===== config.mk =====
export PLATFORM = ihp-sg13g2
export DESIGN_NAME = pipe_stage_reg
export DESIGN_NICKNAME = d
export VERILOG_FILES = /design/src/rtl/pipe_pkg.sv /design/src/rtl/pipe_stall_cnt.sv /design/src/rtl/pipe_stage_reg.sv
export SDC_FILE = /design/constraint.sdc
export NUM_CORES = 1
export LEC_CHECK = 0
export BUFFER_PORTS_ARGS = -buffer_cell sg13g2_buf_4
export CAP_MARGIN = 20
export CORE_MARGIN = 25
export CORE_UTILIZATION = 55
export CTS_BUF_LIST = sg13g2_buf_4 sg13g2_buf_8 sg13g2_buf_16
export DETAILED_ROUTE_END_ITERATION = 16
export GPL_TIMING_DRIVEN = 0
export PLACE_DENSITY = 0.87
export RECOVER_POWER = 50
export SLEW_MARGIN = 20
export SYNTH_ARGS = -nofsm -noshare
export SYNTH_HDL_FRONTEND = slang
export SYNTH_SLANG_ARGS = --single-unit

===== constraint.sdc =====
create_clock -name clk -period 3.4 [get_ports clk]
set_input_delay 0.51 -clock clk [delete_from_list [all_inputs] [get_ports clk]]
set_output_delay 0.51 -clock clk [all_outputs]
set_load 0.005 [all_outputs]

===== src/rtl/pipe_pkg.sv =====
// pipe_pkg: shared definitions for the pipeline stage registers.
//   DW_DEF / CW_DEF / CNT_W_DEF : default data, control and stall-counter widths.
//   CTRL_*                      : bit positions inside the control payload.
//   pipe_entry_t                : {valid, data, ctrl} layout of one held entry
//                                 at the default widths; stages built with other
//                                 widths use a local struct of the same layout.
package pipe_pkg;

  localparam int unsigned DW_DEF    = 32;
  localparam int unsigned CW_DEF    = 8;
  localparam int unsigned CNT_W_DEF = 32;

  // Control payload bit positions.
  localparam int unsigned CTRL_W_RF      = 0;  // register-file write enable
  localparam int unsigned CTRL_W_HI      = 1;  // HI write enable
  localparam int unsigned CTRL_W_LO      = 2;  // LO write enable
  localparam int unsigned CTRL_RFSRC_LSB = 3;  // rf write-data source select
  localparam int unsigned CTRL_RFSRC_W   = 2;
  localparam int unsigned CTRL_ASEL      = 5;  // ALU operand A select
  localparam int unsigned CTRL_BSEL      = 6;  // ALU operand B select
  localparam int unsigned CTRL_MEMRD     = 7;  // memory read

  typedef struct packed {
    logic              valid;
    logic [DW_DEF-1:0] data;
    logic [CW_DEF-1:0] ctrl;
  } pipe_entry_t;

endpackage


===== src/rtl/pipe_stall_cnt.sv =====
// pipe_stall_cnt: saturating up-counter of stalled cycles.
//   clk  : clock
//   rst  : asynchronous active-high reset, clears the count
//   inc  : count this cycle
//   cnt  : current count, sticks at all-ones
module pipe_stall_cnt #(
  parameter int unsigned CNT_W = 32
) (
  input  logic             clk,
  input  logic             rst,
  input  logic             inc,
  output logic [CNT_W-1:0] cnt
);

  always_ff @(posedge clk or posedge rst) begin
    if (rst) begin
      cnt <= '0;
    end else if (inc && (cnt != '1)) begin
      cnt <= cnt + 1'b1;
    end
  end

endmodule


===== src/rtl/pipe_stage_reg.sv =====
// pipe_stage_reg: pipeline stage register with valid/ready handshake,
// synchronous flush, bubble-gated control and saturating stall counter.
// Optional feature macro: PIPE_SKID_EN (adds a second, skid entry and makes
// in_ready a register output; otherwise in_ready = !out_valid || out_ready).
//   clk, rst            : clock, asynchronous active-high reset
//   flush               : synchronous kill of all held entries
//   in_valid/in_ready   : upstream handshake, in_data / in_ctrl payload
//   out_valid/out_ready : downstream handshake, out_data / out_ctrl payload
//   stall_cnt           : cycles with out_valid && !out_ready (saturating)
module pipe_stage_reg
  import pipe_pkg::*;
#(
  parameter int unsigned DW    = DW_DEF,
  parameter int unsigned CW    = CW_DEF,
  parameter int unsigned CNT_W = CNT_W_DEF
) (
  input  logic             clk,
  input  logic             rst,
  input  logic             flush,
  input  logic             in_valid,
  output logic             in_ready,
  input  logic [DW-1:0]    in_data,
  input  logic [CW-1:0]    in_ctrl,
  output logic             out_valid,
  input  logic             out_ready,
  output logic [DW-1:0]    out_data,
  output logic [CW-1:0]    out_ctrl,
  output logic [CNT_W-1:0] stall_cnt
);

  typedef struct packed {
    logic          valid;
    logic [DW-1:0] data;
    logic [CW-1:0] ctrl;
  } entry_t;

  entry_t main_q;
  entry_t in_entry;
  logic   in_xfer;
  logic   drain;

  assign in_entry = {1'b1, in_data, in_ctrl};
  assign drain    = main_q.valid && out_ready;
  assign in_xfer  = in_valid && in_ready;

`ifdef PIPE_SKID_EN
  entry_t skid_q;

  // skid_q.valid is a flop, so in_ready has no path from out_ready.
  assign in_ready = !skid_q.valid;

  // A full skid blocks input, so skid->main and in->main never collide.
  always_ff @(posedge clk or posedge rst) begin
    if (rst) begin
      main_q <= '0;
      skid_q <= '0;
    end else if (flush) begin
      main_q.valid <= 1'b0;
      skid_q.valid <= 1'b0;
    end else if (drain) begin
      if (skid_q.valid) begin
        main_q       <= skid_q;
        skid_q.valid <= 1'b0;
      end else if (in_xfer) begin
        main_q <= in_entry;
      end else begin
        main_q.valid <= 1'b0;
      end
    end else if (in_xfer) begin
      if (main_q.valid) begin
        skid_q <= in_entry;
      end else begin
        main_q <= in_entry;
      end
    end
  end
`else
  assign in_ready = !main_q.valid || out_ready;

  always_ff @(posedge clk or posedge rst) begin
    if (rst) begin
      main_q <= '0;
    end else if (flush) begin
      main_q.valid <= 1'b0;
    end else if (in_xfer) begin
      main_q <= in_entry;
    end else if (drain) begin
      main_q.valid <= 1'b0;
    end
  end
`endif

  assign out_valid = main_q.valid;
  assign out_data  = main_q.data;
  // Bubbles carry all-zero control so they never write rf/hi/lo.
  assign out_ctrl  = main_q.ctrl & {CW{main_q.valid}};

  pipe_stall_cnt #(
    .CNT_W (CNT_W)
  ) u_stall_cnt (
    .clk (clk),
    .rst (rst),
    .inc (main_q.valid && !out_ready),
    .cnt (stall_cnt)
  );

endmodule


==> results of run 1 <==
-- state kept, by name, summed over array words and instances (netlist names) --
signal and cells:
out_valid 1, out_data 32, main_q 8, u_stall_cnt.cnt 32
-- report_power, final --
group / internal (W) / switching [W] / total (W)
registers: 0.00128 / 0.0000509 / 0.00133
clock network: 0.000723 / 0.000291 / 0.00101
logic: 0.000189 / 0.000114 / 0.000303
-- metal layers --
layer / track usage / part of all wire
Metal3: 0.1253 / 0.44
Metal5: 0 / 0.00083
Metal4: 0.001349 / 0.020
Metal2: 0.2204 / 0.54
-- path summary, 6_finish.rpt --
| check | startpoint | end | slack [ns] | cells past startpoint |
|---|---|---|---|---|
| worst min-delay path | flush | out_valid | 0.19 | 2 |
| worst max register to register | out_valid | u_stall_cnt.cnt[30] | 1.54 | 8 |
| max in group asynchronous | rst | out_data[29] | 2.17 | 6 |
| min in group asynchronous | rst | u_stall_cnt.cnt[1] | 0.65 | 4 |
| worst min register to register | u_stall_cnt.cnt[15] | u_stall_cnt.cnt[15] | 0.30 | 1 |
| worst max-delay path | out_valid | u_stall_cnt.cnt[30] | 1.54 | 8 |
-- area by class of cell --
cell class	count	area [sq um]	area share
sequential	73	3576	0.4188
multi-input combinational	161	1992	0.2333
timing repair buffer	138	1851	0.2167
clock buffer	17	740.3	0.08670
buffer	37	270.3	0.03166
inverter	12	70.76	0.008287
clock inverter	7	38.10	0.004462
-- kinds of logic (layout without fill, tap and decap cells) --
kind of cell / after synthesis / after routing
xor+xnor: 21 / 21
buf+inv: 49 / 211
simple gates: 88 / 88
mux: 42 / 42
compound gates: 10 / 10
flops: 73 / 73
-- through the flow --
step	hold WS, ns	worst slack, ns
CTS	0.1773	1.631
finish	0.1890	1.544
global route	0.1634	1.397
floorplan	0.2823	1.411
detailed placement	0.2992	1.547
global placement	0.2887	0.9289
-- cells in the mapped netlist (all sizes together) --
master	instances	area [sq um]
mux2	42	762.0
nand2b	1	9.072
and4	4	58.06
nor2	14	101.6
o21ai	1	9.072
nand3	6	54.43
nor4	11	130.6
a21o	1	12.70
xor2	16	232.2
and3	1	12.70
or2	1	9.072
and2	11	99.79
dfrbpq	73	3576
a21oi	8	72.58
nor2b	1	12.70
inv	12	70.76
nor3	11	107.0
nand4	11	119.8
xnor2	5	72.58
buf	37	270.3
nand2	16	119.8
-- worst max-delay path, stage by stage, from the launching register on --
cell	delay, ns
sg13g2_dfrbpq_1	0.20
sg13g2_buf_1	0.18
sg13g2_nor2b_1	0.28
sg13g2_inv_4	0.09
sg13g2_nor4_2	0.21
sg13g2_nand2_2	0.12
sg13g2_buf_1	0.17
sg13g2_nor4_1	0.27
sg13g2_mux2_1	0.22
==> tab_implementation.tex, run 1 <==
\begin{tabular}{lr}
\hline
Metric & Value \\
\hline
\multicolumn{2}{l}{\textbf{Run status}} \\
\quad Run status & finished, violations left \\
\quad Violated checks & max-fanout violations \\
\multicolumn{2}{l}{\textbf{Detailed routing}} \\
\quad Via count & 2607 \\
\quad Number of iterations in the first detailed-routing pass & 4 \\
\quad Routed WL per cell & 32.67 microns \\
\quad DRC viols & 0 \\
\quad Post-detailed-route count of antenna-violating nets & 0 \\
\quad Vias per Instance & 5.858 \\
\quad Length of routed wiring on Metal2 & 7892 microns \\
\quad Sum of routed wire length over all layers & 14540 microns \\
\quad Amount of wire on Metal4 after detailed routing & 295 microns \\
\quad DR iter-0 viols & 181 \\
\quad Routed wire length on Metal3 & 6338 microns \\
\multicolumn{2}{l}{\textbf{STA}} \\
\quad Transition time at the pin with the least slew margin & 0.3889 ns \\
\quad TNS Setup & 0 ns \\
\quad Pins over their fanout limit & 1 \\
\quad Final Max Tran Viols & 0 \\
\quad Final min period & 1.856 ns \\
\quad Maximum achievable frequency & 0.5387 GHz \\
\quad \# setup viols final & 0 \\
\quad Crit share post-route & 0.5460 \\
\quad Setup repair after global routing missed its margin & false \\
\quad Rel. slew slack & 0.8449 \\
\quad Final number of hold-violating endpoints & 0 \\
\quad Layout Skew & 0.005811 ns \\
\multicolumn{2}{l}{\textbf{Global routing}} \\
\quad Largest net degree at the start of global routing & 17 \\
\quad First-pass GRT wire length & 21480 microns \\
\quad GR Overflow Total & 0 \\
\quad Initial antenna violation count & 0 \\
\quad Total routing usage reported by global routing & 0.08394 \\
\quad Number of global-route vias before repair & 2673 \\
\multicolumn{2}{l}{\textbf{Clocking}} \\
\quad Post-CTS setup repair buffer count & 0 \\
\quad Gates resized, CTS repair & 0 \\
\quad Clock root buffer & sg13g2\_buf\_4 \\
\quad Hold-fix buffers at CTS & 0 \\
\quad TritonCTS clock tree & built \\
\quad Total number of H-tree levels & 4 \\
\quad Longest Clk Path Bufs & 2 \\
\quad \# clock sinks & 73 \\
\quad Clock-pin slew reported for the worst setup and hold paths after clock tree synthesis & 0.03 ns \\
\quad Number of buffers created by CTS & 17 \\
\quad Insertion delay to the later sink of the worst-skew pair & 0.45 ns \\
\multicolumn{2}{l}{\textbf{Synth}} \\
\quad Synthesized net count & 328 \\
\quad Dominant combinational cell family by area after synthesis & simple AND/OR/NAND/NOR gates \\
\quad Total of warnings raised by yosys & 1 \\
\quad Multiplexer share of the synthesized area & 0.1289 \\
\quad Fraction of the mapped netlist area in compound gates & 0.01596 \\
\quad Simple-gate share of the synthesized area & 0.1411 \\
\quad Synth cell types & 26 \\
\quad Mapped Area & 5913 sq um \\
\quad Sequential element share of the synthesized area & 0.6048 \\
\quad Per-instance average area after synthesis & 20.89 sq um \\
\quad Xor/xnor share of the synthesized area & 0.05155 \\
\quad Post-synthesis register bit count & 73 \\
\quad Post-Syn Instances & 283 \\
\multicolumn{2}{l}{\textbf{Finish}} \\
\quad Final cell count without fillers & 445 \\
\quad Commonest non-fill, non-tap cells in the layout & sg13g2\_buf\_4, sg13g2\_dfrbpq\_1, sg13g2\_buf\_1, sg13g2\_mux2\_1, sg13g2\_dlygate4sd2\_1 \\
\quad Antenna Diode Count & 0 \\
\quad Fin nets & 485 \\
\quad Post-route core utilization & 0.8107 \\
\quad Total of fill cells in the finished design & 354 \\
\quad Area growth syn-to-layout & 44.40\% \\
\quad Ratio of cells with drive above 1 in the final layout & 0.2494 \\
\quad Leading cell type in the layout, fill and taps excluded & sg13g2\_buf\_4 \\
\quad Fin area & 8539 sq um \\
\multicolumn{2}{l}{\textbf{Die}} \\
\quad Number of tap instances & 0 \\
\quad Width of the die & 153.7 microns \\
\quad Top-Level Pins & 119 \\
\quad Die boundary height & 153.7 microns \\
\quad Initial Util & 0.5614 \\
\quad Number of core rows & 27 \\
\quad Floorplan Core Area & 10530 sq um \\
\quad Die area & 23620 sq um \\
\multicolumn{2}{l}{\textbf{Critical path}} \\
\quad CP endpoint kind & flop \\
\quad Worst path arrival time & 2.18 ns \\
\quad Category of the most critical setup path & reg2reg \\
\quad Maximum fanout encountered on the critical timing path & 8 \\
\quad Startpoint kind of the worst setup timing path & flop \\
\quad Required time worst endpoint & 3.73 ns \\
\multicolumn{2}{l}{\textbf{Job}} \\
\quad Reported max-cap violation count & 0 \\
\multicolumn{2}{l}{\textbf{Placement}} \\
\quad Port-buffer cells & 118 \\
\quad Placed instance count & 421 \\
\quad Placed wire-length estimate & 10860 microns \\
\quad Routability congestion estimate & 0.6073 \\
\quad Post-DP Area & 7771 sq um \\
\multicolumn{2}{l}{\textbf{Pwr}} \\
\quad Power density over the cells & 310.5 nW/um\^{}2 \\
\quad Leakage component of the power & 209.9 nW \\
\quad Worst ir drop on vdd & 3055 uV \\
\quad Power, Total & 0.002651 W \\
\multicolumn{2}{l}{\textbf{Min path}} \\
\quad Class of the most critical hold timing path & in2reg \\
\hline
\end{tabular}
(Power assumes the default switching activity.)
==> run 2, diff against run 1 <==
--- a/config.mk
+++ b/config.mk
@@ -8,11 +8,11 @@
 export BUFFER_PORTS_ARGS = -buffer_cell sg13g2_buf_4
 export CAP_MARGIN = 20
 export CORE_MARGIN = 25
-export CORE_UTILIZATION = 55
+export CORE_UTILIZATION = 51
 export CTS_BUF_LIST = sg13g2_buf_4 sg13g2_buf_8 sg13g2_buf_16
 export DETAILED_ROUTE_END_ITERATION = 16
 export GPL_TIMING_DRIVEN = 0
-export PLACE_DENSITY = 0.87
+export PLACE_DENSITY = 0.82
 export RECOVER_POWER = 50
 export SLEW_MARGIN = 20
 export SYNTH_ARGS = -nofsm -noshare
==> constraint.sdc (replaced) <==
create_clock -name clk -period 1.84 [get_ports clk]
set_input_delay 0.276 -clock clk [delete_from_list [all_inputs] [get_ports clk]]
set_output_delay 0.276 -clock clk [all_outputs]
set_load 0.005 [all_outputs]
==> run 2 against run 1 <==
- the run still ends with max-fanout violations unresolved
- count of clock-buffer cells in the layout stayed put
- routed wire length is 0.73% higher
- final area grew 4.4%
- fmax grew 9.4%
- setup slack lost 1.4 ns
- via count up 1.0%
- clock skew is 0.0042 ns lower
- critical endpoint is now u_stall_cnt.cnt[20]
- largest cell class unchanged
- largest power group unchanged
==> tab_implementation.tex, run 2 (same netlist as run 1, synthesis figures left out) <==
\begin{tabular}{lr}
\hline
Metric & Value \\
\hline
\multicolumn{2}{l}{\textbf{Clocking}} \\
\quad Clock-pin slew reported for the worst setup and hold paths after clock tree synthesis & 0.03 ns \\
\quad Insertion delay to the later sink of the worst-skew pair & 0.45 ns \\
\quad Number of buffers created by CTS & 17 \\
\quad Total number of H-tree levels & 4 \\
\quad Clock root buffer & sg13g2\_buf\_4 \\
\quad \# clock sinks & 73 \\
\quad TritonCTS clock tree & built \\
\quad Longest Clk Path Bufs & 2 \\
\multicolumn{2}{l}{\textbf{Min path}} \\
\quad Start point of the worst min-delay path & in\_data[5] \\
\quad End point of the most critical hold path & out\_data[5] \\
\quad Class of the most critical hold timing path & in2reg \\
\quad Number of instances on the worst hold path & 2 \\
\multicolumn{2}{l}{\textbf{Critical path}} \\
\quad Depth of the worst register-to-register path & 7 \\
\quad Reg-to-reg slack, setup & 0.14 ns \\
\quad CP endpoint kind & flop \\
\quad Maximum fanout encountered on the critical timing path & 8 \\
\quad Endpoint of the lowest-slack register-to-register path & u\_stall\_cnt.cnt[20] \\
\quad Launching point of the worst reg2reg path & out\_valid \\
\quad Required time worst endpoint & 2.17 ns \\
\quad Category of the most critical setup path & reg2reg \\
\quad Startpoint kind of the worst setup timing path & flop \\
\quad Worst path arrival time & 2.02 ns \\
\multicolumn{2}{l}{\textbf{STA}} \\
\quad Transition time at the pin with the least slew margin & 0.3540 ns \\
\quad Maximum achievable frequency & 0.5892 GHz \\
\quad Final Max Tran Viols & 0 \\
\quad Pins over their fanout limit & 1 \\
\quad Crit share post-route & 0.9224 \\
\quad Final min period & 1.697 ns \\
\quad \# setup viols final & 0 \\
\quad Worst setup margin & 0.1428 ns \\
\quad Layout Skew & 0.001649 ns \\
\quad Setup repair after global routing missed its margin & false \\
\quad Rel. slew slack & 0.8588 \\
\quad Final number of hold-violating endpoints & 0 \\
\multicolumn{2}{l}{\textbf{Finish}} \\
\quad Commonest non-fill, non-tap cells in the layout & sg13g2\_buf\_4, sg13g2\_dfrbpq\_1, sg13g2\_buf\_1, sg13g2\_mux2\_1, sg13g2\_dlygate4sd2\_1 \\
\quad Fin nets & 506 \\
\quad Total of fill cells in the finished design & 397 \\
\quad Leading cell type in the layout, fill and taps excluded & sg13g2\_buf\_4 \\
\quad Antenna Diode Count & 0 \\
\quad Area of the multi-input gates & 2018 sq um \\
\quad Fin area & 8914 sq um \\
\quad Ratio of cells with drive above 1 in the final layout & 0.2296 \\
\quad Sequential cell area & 3576 sq um \\
\quad Area growth syn-to-layout & 50.75\% \\
\multicolumn{2}{l}{\textbf{Detailed routing}} \\
\quad Via count & 2634 \\
\quad Routed WL per cell & 31.42 microns \\
\quad DRC viols & 0 \\
\quad Length of routed wiring on Metal2 & 8027 microns \\
\quad Vias per Instance & 5.652 \\
\quad Number of iterations in the first detailed-routing pass & 4 \\
\quad Routed wire length on Metal3 & 6500 microns \\
\quad Amount of wire on Metal4 after detailed routing & 117 microns \\
\quad Post-detailed-route count of antenna-violating nets & 0 \\
\quad DR iter-0 viols & 163 \\
\quad Sum of routed wire length over all layers & 14640 microns \\
\multicolumn{2}{l}{\textbf{Run status}} \\
\quad Run status & finished, violations left \\
\quad Violated checks & max-fanout violations \\
\multicolumn{2}{l}{\textbf{Die}} \\
\quad Number of core rows & 28 \\
\quad Floorplan Core Area & 11330 sq um \\
\quad Number of tap instances & 0 \\
\quad Die area & 24860 sq um \\
\quad Initial Util & 0.5219 \\
\quad Die boundary height & 157.7 microns \\
\quad Width of the die & 157.7 microns \\
\quad Top-Level Pins & 119 \\
\multicolumn{2}{l}{\textbf{Global routing}} \\
\quad Initial antenna violation count & 0 \\
\quad GR Overflow Total & 0 \\
\quad Metal2 demand-to-capacity share in global routing & 0.1906 \\
\quad Busiest metal layer after global routing & Metal2 \\
\quad First-pass GRT wire length & 20290 microns \\
\quad Global routing Metal4 resource utilization & 0 \\
\quad Metal3 routing resource usage after global routing & 0.1208 \\
\quad Largest net degree at the start of global routing & 17 \\
\quad Total routing usage reported by global routing & 0.07584 \\
\quad Number of global-route vias before repair & 2748 \\
\multicolumn{2}{l}{\textbf{Placement}} \\
\quad Placement Setup Slack & 0.09419 ns \\
\quad Routability congestion estimate & 0.5615 \\
\quad Placed wire-length estimate & 10680 microns \\
\quad Post-DP Area & 7764 sq um \\
\quad Port-buffer cells & 118 \\
\multicolumn{2}{l}{\textbf{Pwr}} \\
\quad Power density over the cells & 549.9 nW/um\^{}2 \\
\quad Worst ir drop on vdd & 6697 uV \\
\quad Leakage component of the power & 241.8 nW \\
\multicolumn{2}{l}{\textbf{Job}} \\
\quad Reported max-cap violation count & 0 \\
\hline
\end{tabular}
[run 2: final cells by class]
| cell class | instances | area share |
|---|---|---|
| plain buffers | 37 | 0.03033 |
| flip-flops and latches | 73 | 0.4012 |
| repair buffers | 159 | 0.2469 |
| inverters | 12 | 0.007938 |
| multi-input cells | 161 | 0.2263 |
| clock buffers | 17 | 0.08304 |
| clock inverters | 7 | 0.004274 |
[run 2: worst max-delay path by stage]
stage | start | to | depth (start not counted)
2_1_floorplan | rst | main_q[0] | 1
3_3_place_gp | rst | u_stall_cnt.cnt[5] | 2
3_5_place_dp | u_stall_cnt.cnt[9] | u_stall_cnt.cnt[0] | 7
4_1_cts | u_stall_cnt.cnt[22] | u_stall_cnt.cnt[0] | 7
5_1_grt | out_valid | u_stall_cnt.cnt[20] | 7
6_report | out_valid | u_stall_cnt.cnt[20] | 7
[run 2: report_power, final]
part	internal, W	total, W	switching [W]
registers	0.00237	0.00246	0.0000930
clock network	0.00134	0.00186	0.000520
logic	0.000368	0.000580	0.000212
[run 2: critical path: stages, from the launching register on]
cell and delay, ns:
sg13g2_dfrbpq_1 0.21, sg13g2_buf_1 0.18, sg13g2_nor2b_2 0.21, sg13g2_inv_4 0.06, sg13g2_nor4_2 0.21, sg13g2_nand4_1 0.37
sg13g2_nor3_1 0.20, sg13g2_xor2_1 0.14
[run 2: stage by stage]
stage	utilization	hold slack, ns	instances	TNS, ns	total power, W
detailed placement	0.6853	0.2952	420	0	0.003056
finish	0.7868	0.02143	466	0	0.004902
floorplan	-	0.2823	283	0	0.002686
CTS	0.7612	0.001277	449	0	0.004935
global placement	0.6731	0.2914	401	-28.42	0.003035
global route	0.7868	-0.0001119	466	0	0.005071
[run 2: what timing repair did]
item / CTS / global route
setup buffers: 0 / 1
endpoints found under the hold margin: 4 / 16
endpoints found under the setup margin: 0 / 14
hold buffers: 5 / 16
gates resized for setup: 0 / 2
[run 2: routing by layer]
metal	vias to the layer above	share of wire
Metal3	26	0.44
Metal1	1367	-
Metal5	-	0
Metal4	0	0.0080
Metal2	1241	0.55
==> run 3, diff against run 2 <==
--- a/config.mk
+++ b/config.mk
@@ -5,10 +5,11 @@
 export SDC_FILE = /design/constraint.sdc
 export NUM_CORES = 1
 export LEC_CHECK = 0
+export ABC_AREA = 1
 export BUFFER_PORTS_ARGS = -buffer_cell sg13g2_buf_4
 export CAP_MARGIN = 20
 export CORE_MARGIN = 25
-export CORE_UTILIZATION = 51
+export CORE_UTILIZATION = 52
 export CTS_BUF_LIST = sg13g2_buf_4 sg13g2_buf_8 sg13g2_buf_16
 export DETAILED_ROUTE_END_ITERATION = 16
 export GPL_TIMING_DRIVEN = 0
==> run 3 against run 2 <==
- count of clock-buffer cells in the layout is the same
- hold slack lost 0.0033 ns
- the flow finishes with violations (max-fanout violations, negative setup slack)
- non-clock buffer count grew 57
- critical endpoint is now u_stall_cnt.cnt[3]
- sequential share of layout area shrank 4.2 points
- die area grew 2.9%
- largest power group unchanged
- total power grew 3.4%
- critical path depth grew 10
- synthesized cell count grew 18%
==> tab_implementation.tex, run 3 <==
\begin{tabular}{lr}
\hline
Metric & Value \\
\hline
\multicolumn{2}{l}{\textbf{STA}} \\
\quad Maximum achievable frequency & 0.4756 GHz \\
\quad Final Max Tran Viols & 0 \\
\quad Final number of hold-violating endpoints & 0 \\
\quad Transition time at the pin with the least slew margin & 0.3285 ns \\
\quad Layout Skew & 0.003516 ns \\
\quad Rel. slew slack & 0.8690 \\
\quad Setup repair after global routing missed its margin & true \\
\quad Worst setup margin & -0.2626 ns \\
\quad TNS Setup & -7.144 ns \\
\quad Final min period & 2.103 ns \\
\quad Crit share post-route & 1.143 \\
\quad Pins over their fanout limit & 1 \\
\quad \# setup viols final & 32 \\
\multicolumn{2}{l}{\textbf{Pwr}} \\
\quad Worst ir drop on vdd & 5489 uV \\
\quad Leakage component of the power & 217.2 nW \\
\quad Power density over the cells & 508.0 nW/um\^{}2 \\
\multicolumn{2}{l}{\textbf{Placement}} \\
\quad Placed wire-length estimate & 10920 microns \\
\quad Routability congestion estimate & 0.5506 \\
\quad Placed instance count & 474 \\
\quad Placement Setup Slack & -1.025 ns \\
\quad Port-buffer cells & 118 \\
\multicolumn{2}{l}{\textbf{Critical path}} \\
\quad Category of the most critical setup path & reg2reg \\
\quad Launching point of the worst reg2reg path & u\_stall\_cnt.cnt[2] \\
\quad CP endpoint kind & flop \\
\quad Crit-path cells & nand3\_1 -> nor3\_2 -> nand4\_1 -> buf\_1 -> nor3\_2 -> nand4\_1 -> nor3\_2 -> nand4\_1 -> buf\_2 -> nor3\_2 -> nand2\_2 -> nand2\_2 -> buf\_8 -> buf\_8 -> buf\_16 -> nand2\_2 -> o21ai\_1 \\
\quad Reg-to-reg slack, setup & -0.26 ns \\
\quad Depth of the worst register-to-register path & 17 \\
\quad Slowest stage cell, crit path & sg13g2\_dfrbpq\_2 \\
\quad Endpoint of the lowest-slack register-to-register path & u\_stall\_cnt.cnt[3] \\
\quad Delay of the slowest critical-path stage & 0.19 ns \\
\quad Worst path arrival time & 2.42 ns \\
\quad Maximum fanout encountered on the critical timing path & 8 \\
\quad Required time worst endpoint & 2.15 ns \\
\quad Cell with the most instances on the worst path & sg13g2\_nor3\_2 \\
\quad Startpoint kind of the worst setup timing path & flop \\
\multicolumn{2}{l}{\textbf{Finish}} \\
\quad Total of fill cells in the finished design & 341 \\
\quad Final cell count without fillers & 567 \\
\quad Leading cell type in the layout, fill and taps excluded & sg13g2\_buf\_4 \\
\quad Ratio of cells with drive above 1 in the final layout & 0.2769 \\
\quad Commonest non-fill, non-tap cells in the layout & sg13g2\_buf\_4, sg13g2\_buf\_1, sg13g2\_dfrbpq\_1, sg13g2\_mux2\_1, sg13g2\_nand2\_1 \\
\quad Area growth syn-to-layout & 58.67\% \\
\quad Fin nets & 607 \\
\quad Sequential cell area & 3582 sq um \\
\quad Area of the multi-input gates & 2183 sq um \\
\quad Antenna Diode Count & 0 \\
\multicolumn{2}{l}{\textbf{Detailed routing}} \\
\quad Via count & 3090 \\
\quad Post-detailed-route count of antenna-violating nets & 0 \\
\quad DRC viols & 0 \\
\quad Vias per Instance & 5.450 \\
\quad Number of iterations in the first detailed-routing pass & 4 \\
\quad Sum of routed wire length over all layers & 16430 microns \\
\quad Routed WL per cell & 28.98 microns \\
\quad DR iter-0 viols & 193 \\
\multicolumn{2}{l}{\textbf{Synth}} \\
\quad Post-Syn Instances & 334 \\
\quad Sequential element share of the synthesized area & 0.5688 \\
\quad Most frequently used flop master after synthesis & sg13g2\_dfrbpq\_1 \\
\quad Mapped Area & 6287 sq um \\
\quad Yosys top cell by area & sg13g2\_dfrbpq\_1 \\
\quad Per-instance average area after synthesis & 18.82 sq um \\
\quad Synth cell types & 20 \\
\quad Post-synthesis register bit count & 73 \\
\quad Leading post-synthesis cells by instance count & sg13g2\_dfrbpq\_1, sg13g2\_nand2\_1, sg13g2\_mux2\_1 \\
\quad Count leader, synth & sg13g2\_dfrbpq\_1 \\
\quad Largest cells by area after synthesis & sg13g2\_dfrbpq\_1, sg13g2\_mux2\_1, sg13g2\_nand2\_1, sg13g2\_xnor2\_1, sg13g2\_buf\_1 \\
\quad Synthesized net count & 379 \\
\quad Total of warnings raised by yosys & 1 \\
\quad Post-synth top area share & 0.5688 \\
\multicolumn{2}{l}{\textbf{Global routing}} \\
\quad GR Overflow Total & 0 \\
\quad Number of global-route vias before repair & 3175 \\
\quad Initial antenna violation count & 0 \\
\quad Largest net degree at the start of global routing & 17 \\
\quad First-pass GRT wire length & 23640 microns \\
\quad Total routing usage reported by global routing & 0.08391 \\
\multicolumn{2}{l}{\textbf{Die}} \\
\quad Number of core rows & 28 \\
\quad Die boundary height & 160.0 microns \\
\quad Initial Util & 0.5428 \\
\quad Number of tap instances & 0 \\
\quad Die area & 25590 sq um \\
\quad Width of the die & 160.0 microns \\
\quad Floorplan Core Area & 11580 sq um \\
\quad Top-Level Pins & 119 \\
\multicolumn{2}{l}{\textbf{Run status}} \\
\quad Run status & finished, violations left \\
\quad Violated checks & max-fanout violations, negative setup slack \\
\multicolumn{2}{l}{\textbf{Clocking}} \\
\quad Total number of H-tree levels & 4 \\
\quad Clock-pin slew reported for the worst setup and hold paths after clock tree synthesis & 0.03 ns \\
\quad Insertion delay to the later sink of the worst-skew pair & 0.45 ns \\
\quad Clock root buffer & sg13g2\_buf\_4 \\
\quad Longest Clk Path Bufs & 2 \\
\quad Number of buffers created by CTS & 17 \\
\quad \# clock sinks & 73 \\
\quad TritonCTS clock tree & built \\
\multicolumn{2}{l}{\textbf{Job}} \\
\quad Reported max-cap violation count & 0 \\
\multicolumn{2}{l}{\textbf{Min path}} \\
\quad Number of instances on the worst hold path & 2 \\
\quad Start point of the worst min-delay path & in\_ctrl[4] \\
\quad End point of the most critical hold path & main\_q[4] \\
\quad Class of the most critical hold timing path & in2reg \\
\hline
\end{tabular}
==> run 3: timing repair <==
item	in CTS	in global routing
endpoints found under the hold margin	20	13
hold buffers	20	13
gates resized for setup	34	12
setup buffers	44	7
pin swaps	14	9
endpoints found under the setup margin	32	65
==> run 3: cell families after synthesis <==
family | synth area share
DFF | 0.5688
AOI/OAI and AO/OA | 0.04964
and+or+nand+nor | 0.1152
buffers and inverters | 0.09322
muxes | 0.1154
xor gates and xnor gates | 0.05772
==> run 3: how the worst max path moves through the flow <==
stage	startpoint	slack (ns)	cells past startpoint	endpoint
CTS	u_stall_cnt.cnt[1]	-0.29	16	u_stall_cnt.cnt[16]
finish	u_stall_cnt.cnt[2]	-0.26	17	u_stall_cnt.cnt[3]
global route	u_stall_cnt.cnt[2]	-0.44	17	u_stall_cnt.cnt[17]
detailed placement	u_stall_cnt.cnt[0]	-1.03	15	u_stall_cnt.cnt[15]
floorplan	u_stall_cnt.cnt[0]	-0.30	14	u_stall_cnt.cnt[14]
global placement	u_stall_cnt.cnt[0]	-0.72	14	u_stall_cnt.cnt[17]
==> run 3: layer usage <==
metal   GRT usage  routed length, microns  vias up
Metal3     0.1202                    6488       99
Metal1          -                       -     1575
Metal4   0.003490                     671        4
Metal2     0.2242                    9233     1412
Metal5          0                      39        -
==> run 3: critical path: cells and delay by family (launching register included) <==
| kind | cells | cell delay (ns) |
|---|---|---|
| and+or+nand+nor | 11 | 1.25 |
| buffers and inverters | 5 | 0.47 |
| DFF | 1 | 0.19 |
| AOI/OAI and AO/OA | 1 | 0.05 |
==> run 3: cell type report <==
cell class,instances,area share
Inverter,31,0.01710
Timing Repair Buffer,209,0.2852
Buffer,44,0.04183
Clock buffer,17,0.07421
Sequential cell,73,0.3590
Multi-Input combinational cell,186,0.2188
Clock inverter,7,0.003820
==> run 3: report_power, final <==
part	switching [W]	internal, W
combinational	0.000273	0.000456
sequential	0.0000799	0.00239
clock	0.000535	0.00134
total	0.000888	0.00418
==> run 3: stage by stage <==
step | util | cell area (sq um) | hold slack, ns | total power, W
CTS | 0.8385 | 9712 | 0.0001518 | 0.005050
detailed placement | 0.7044 | 8159 | 0.2916 | 0.003096
finish | 0.8612 | 9976 | 0.01816 | 0.005068
floorplan | - | 6287 | 0.2772 | 0.002732
global route | 0.8612 | 9976 | 0.0003390 | 0.005235
global placement | 0.6906 | 8000 | 0.2858 | 0.003067
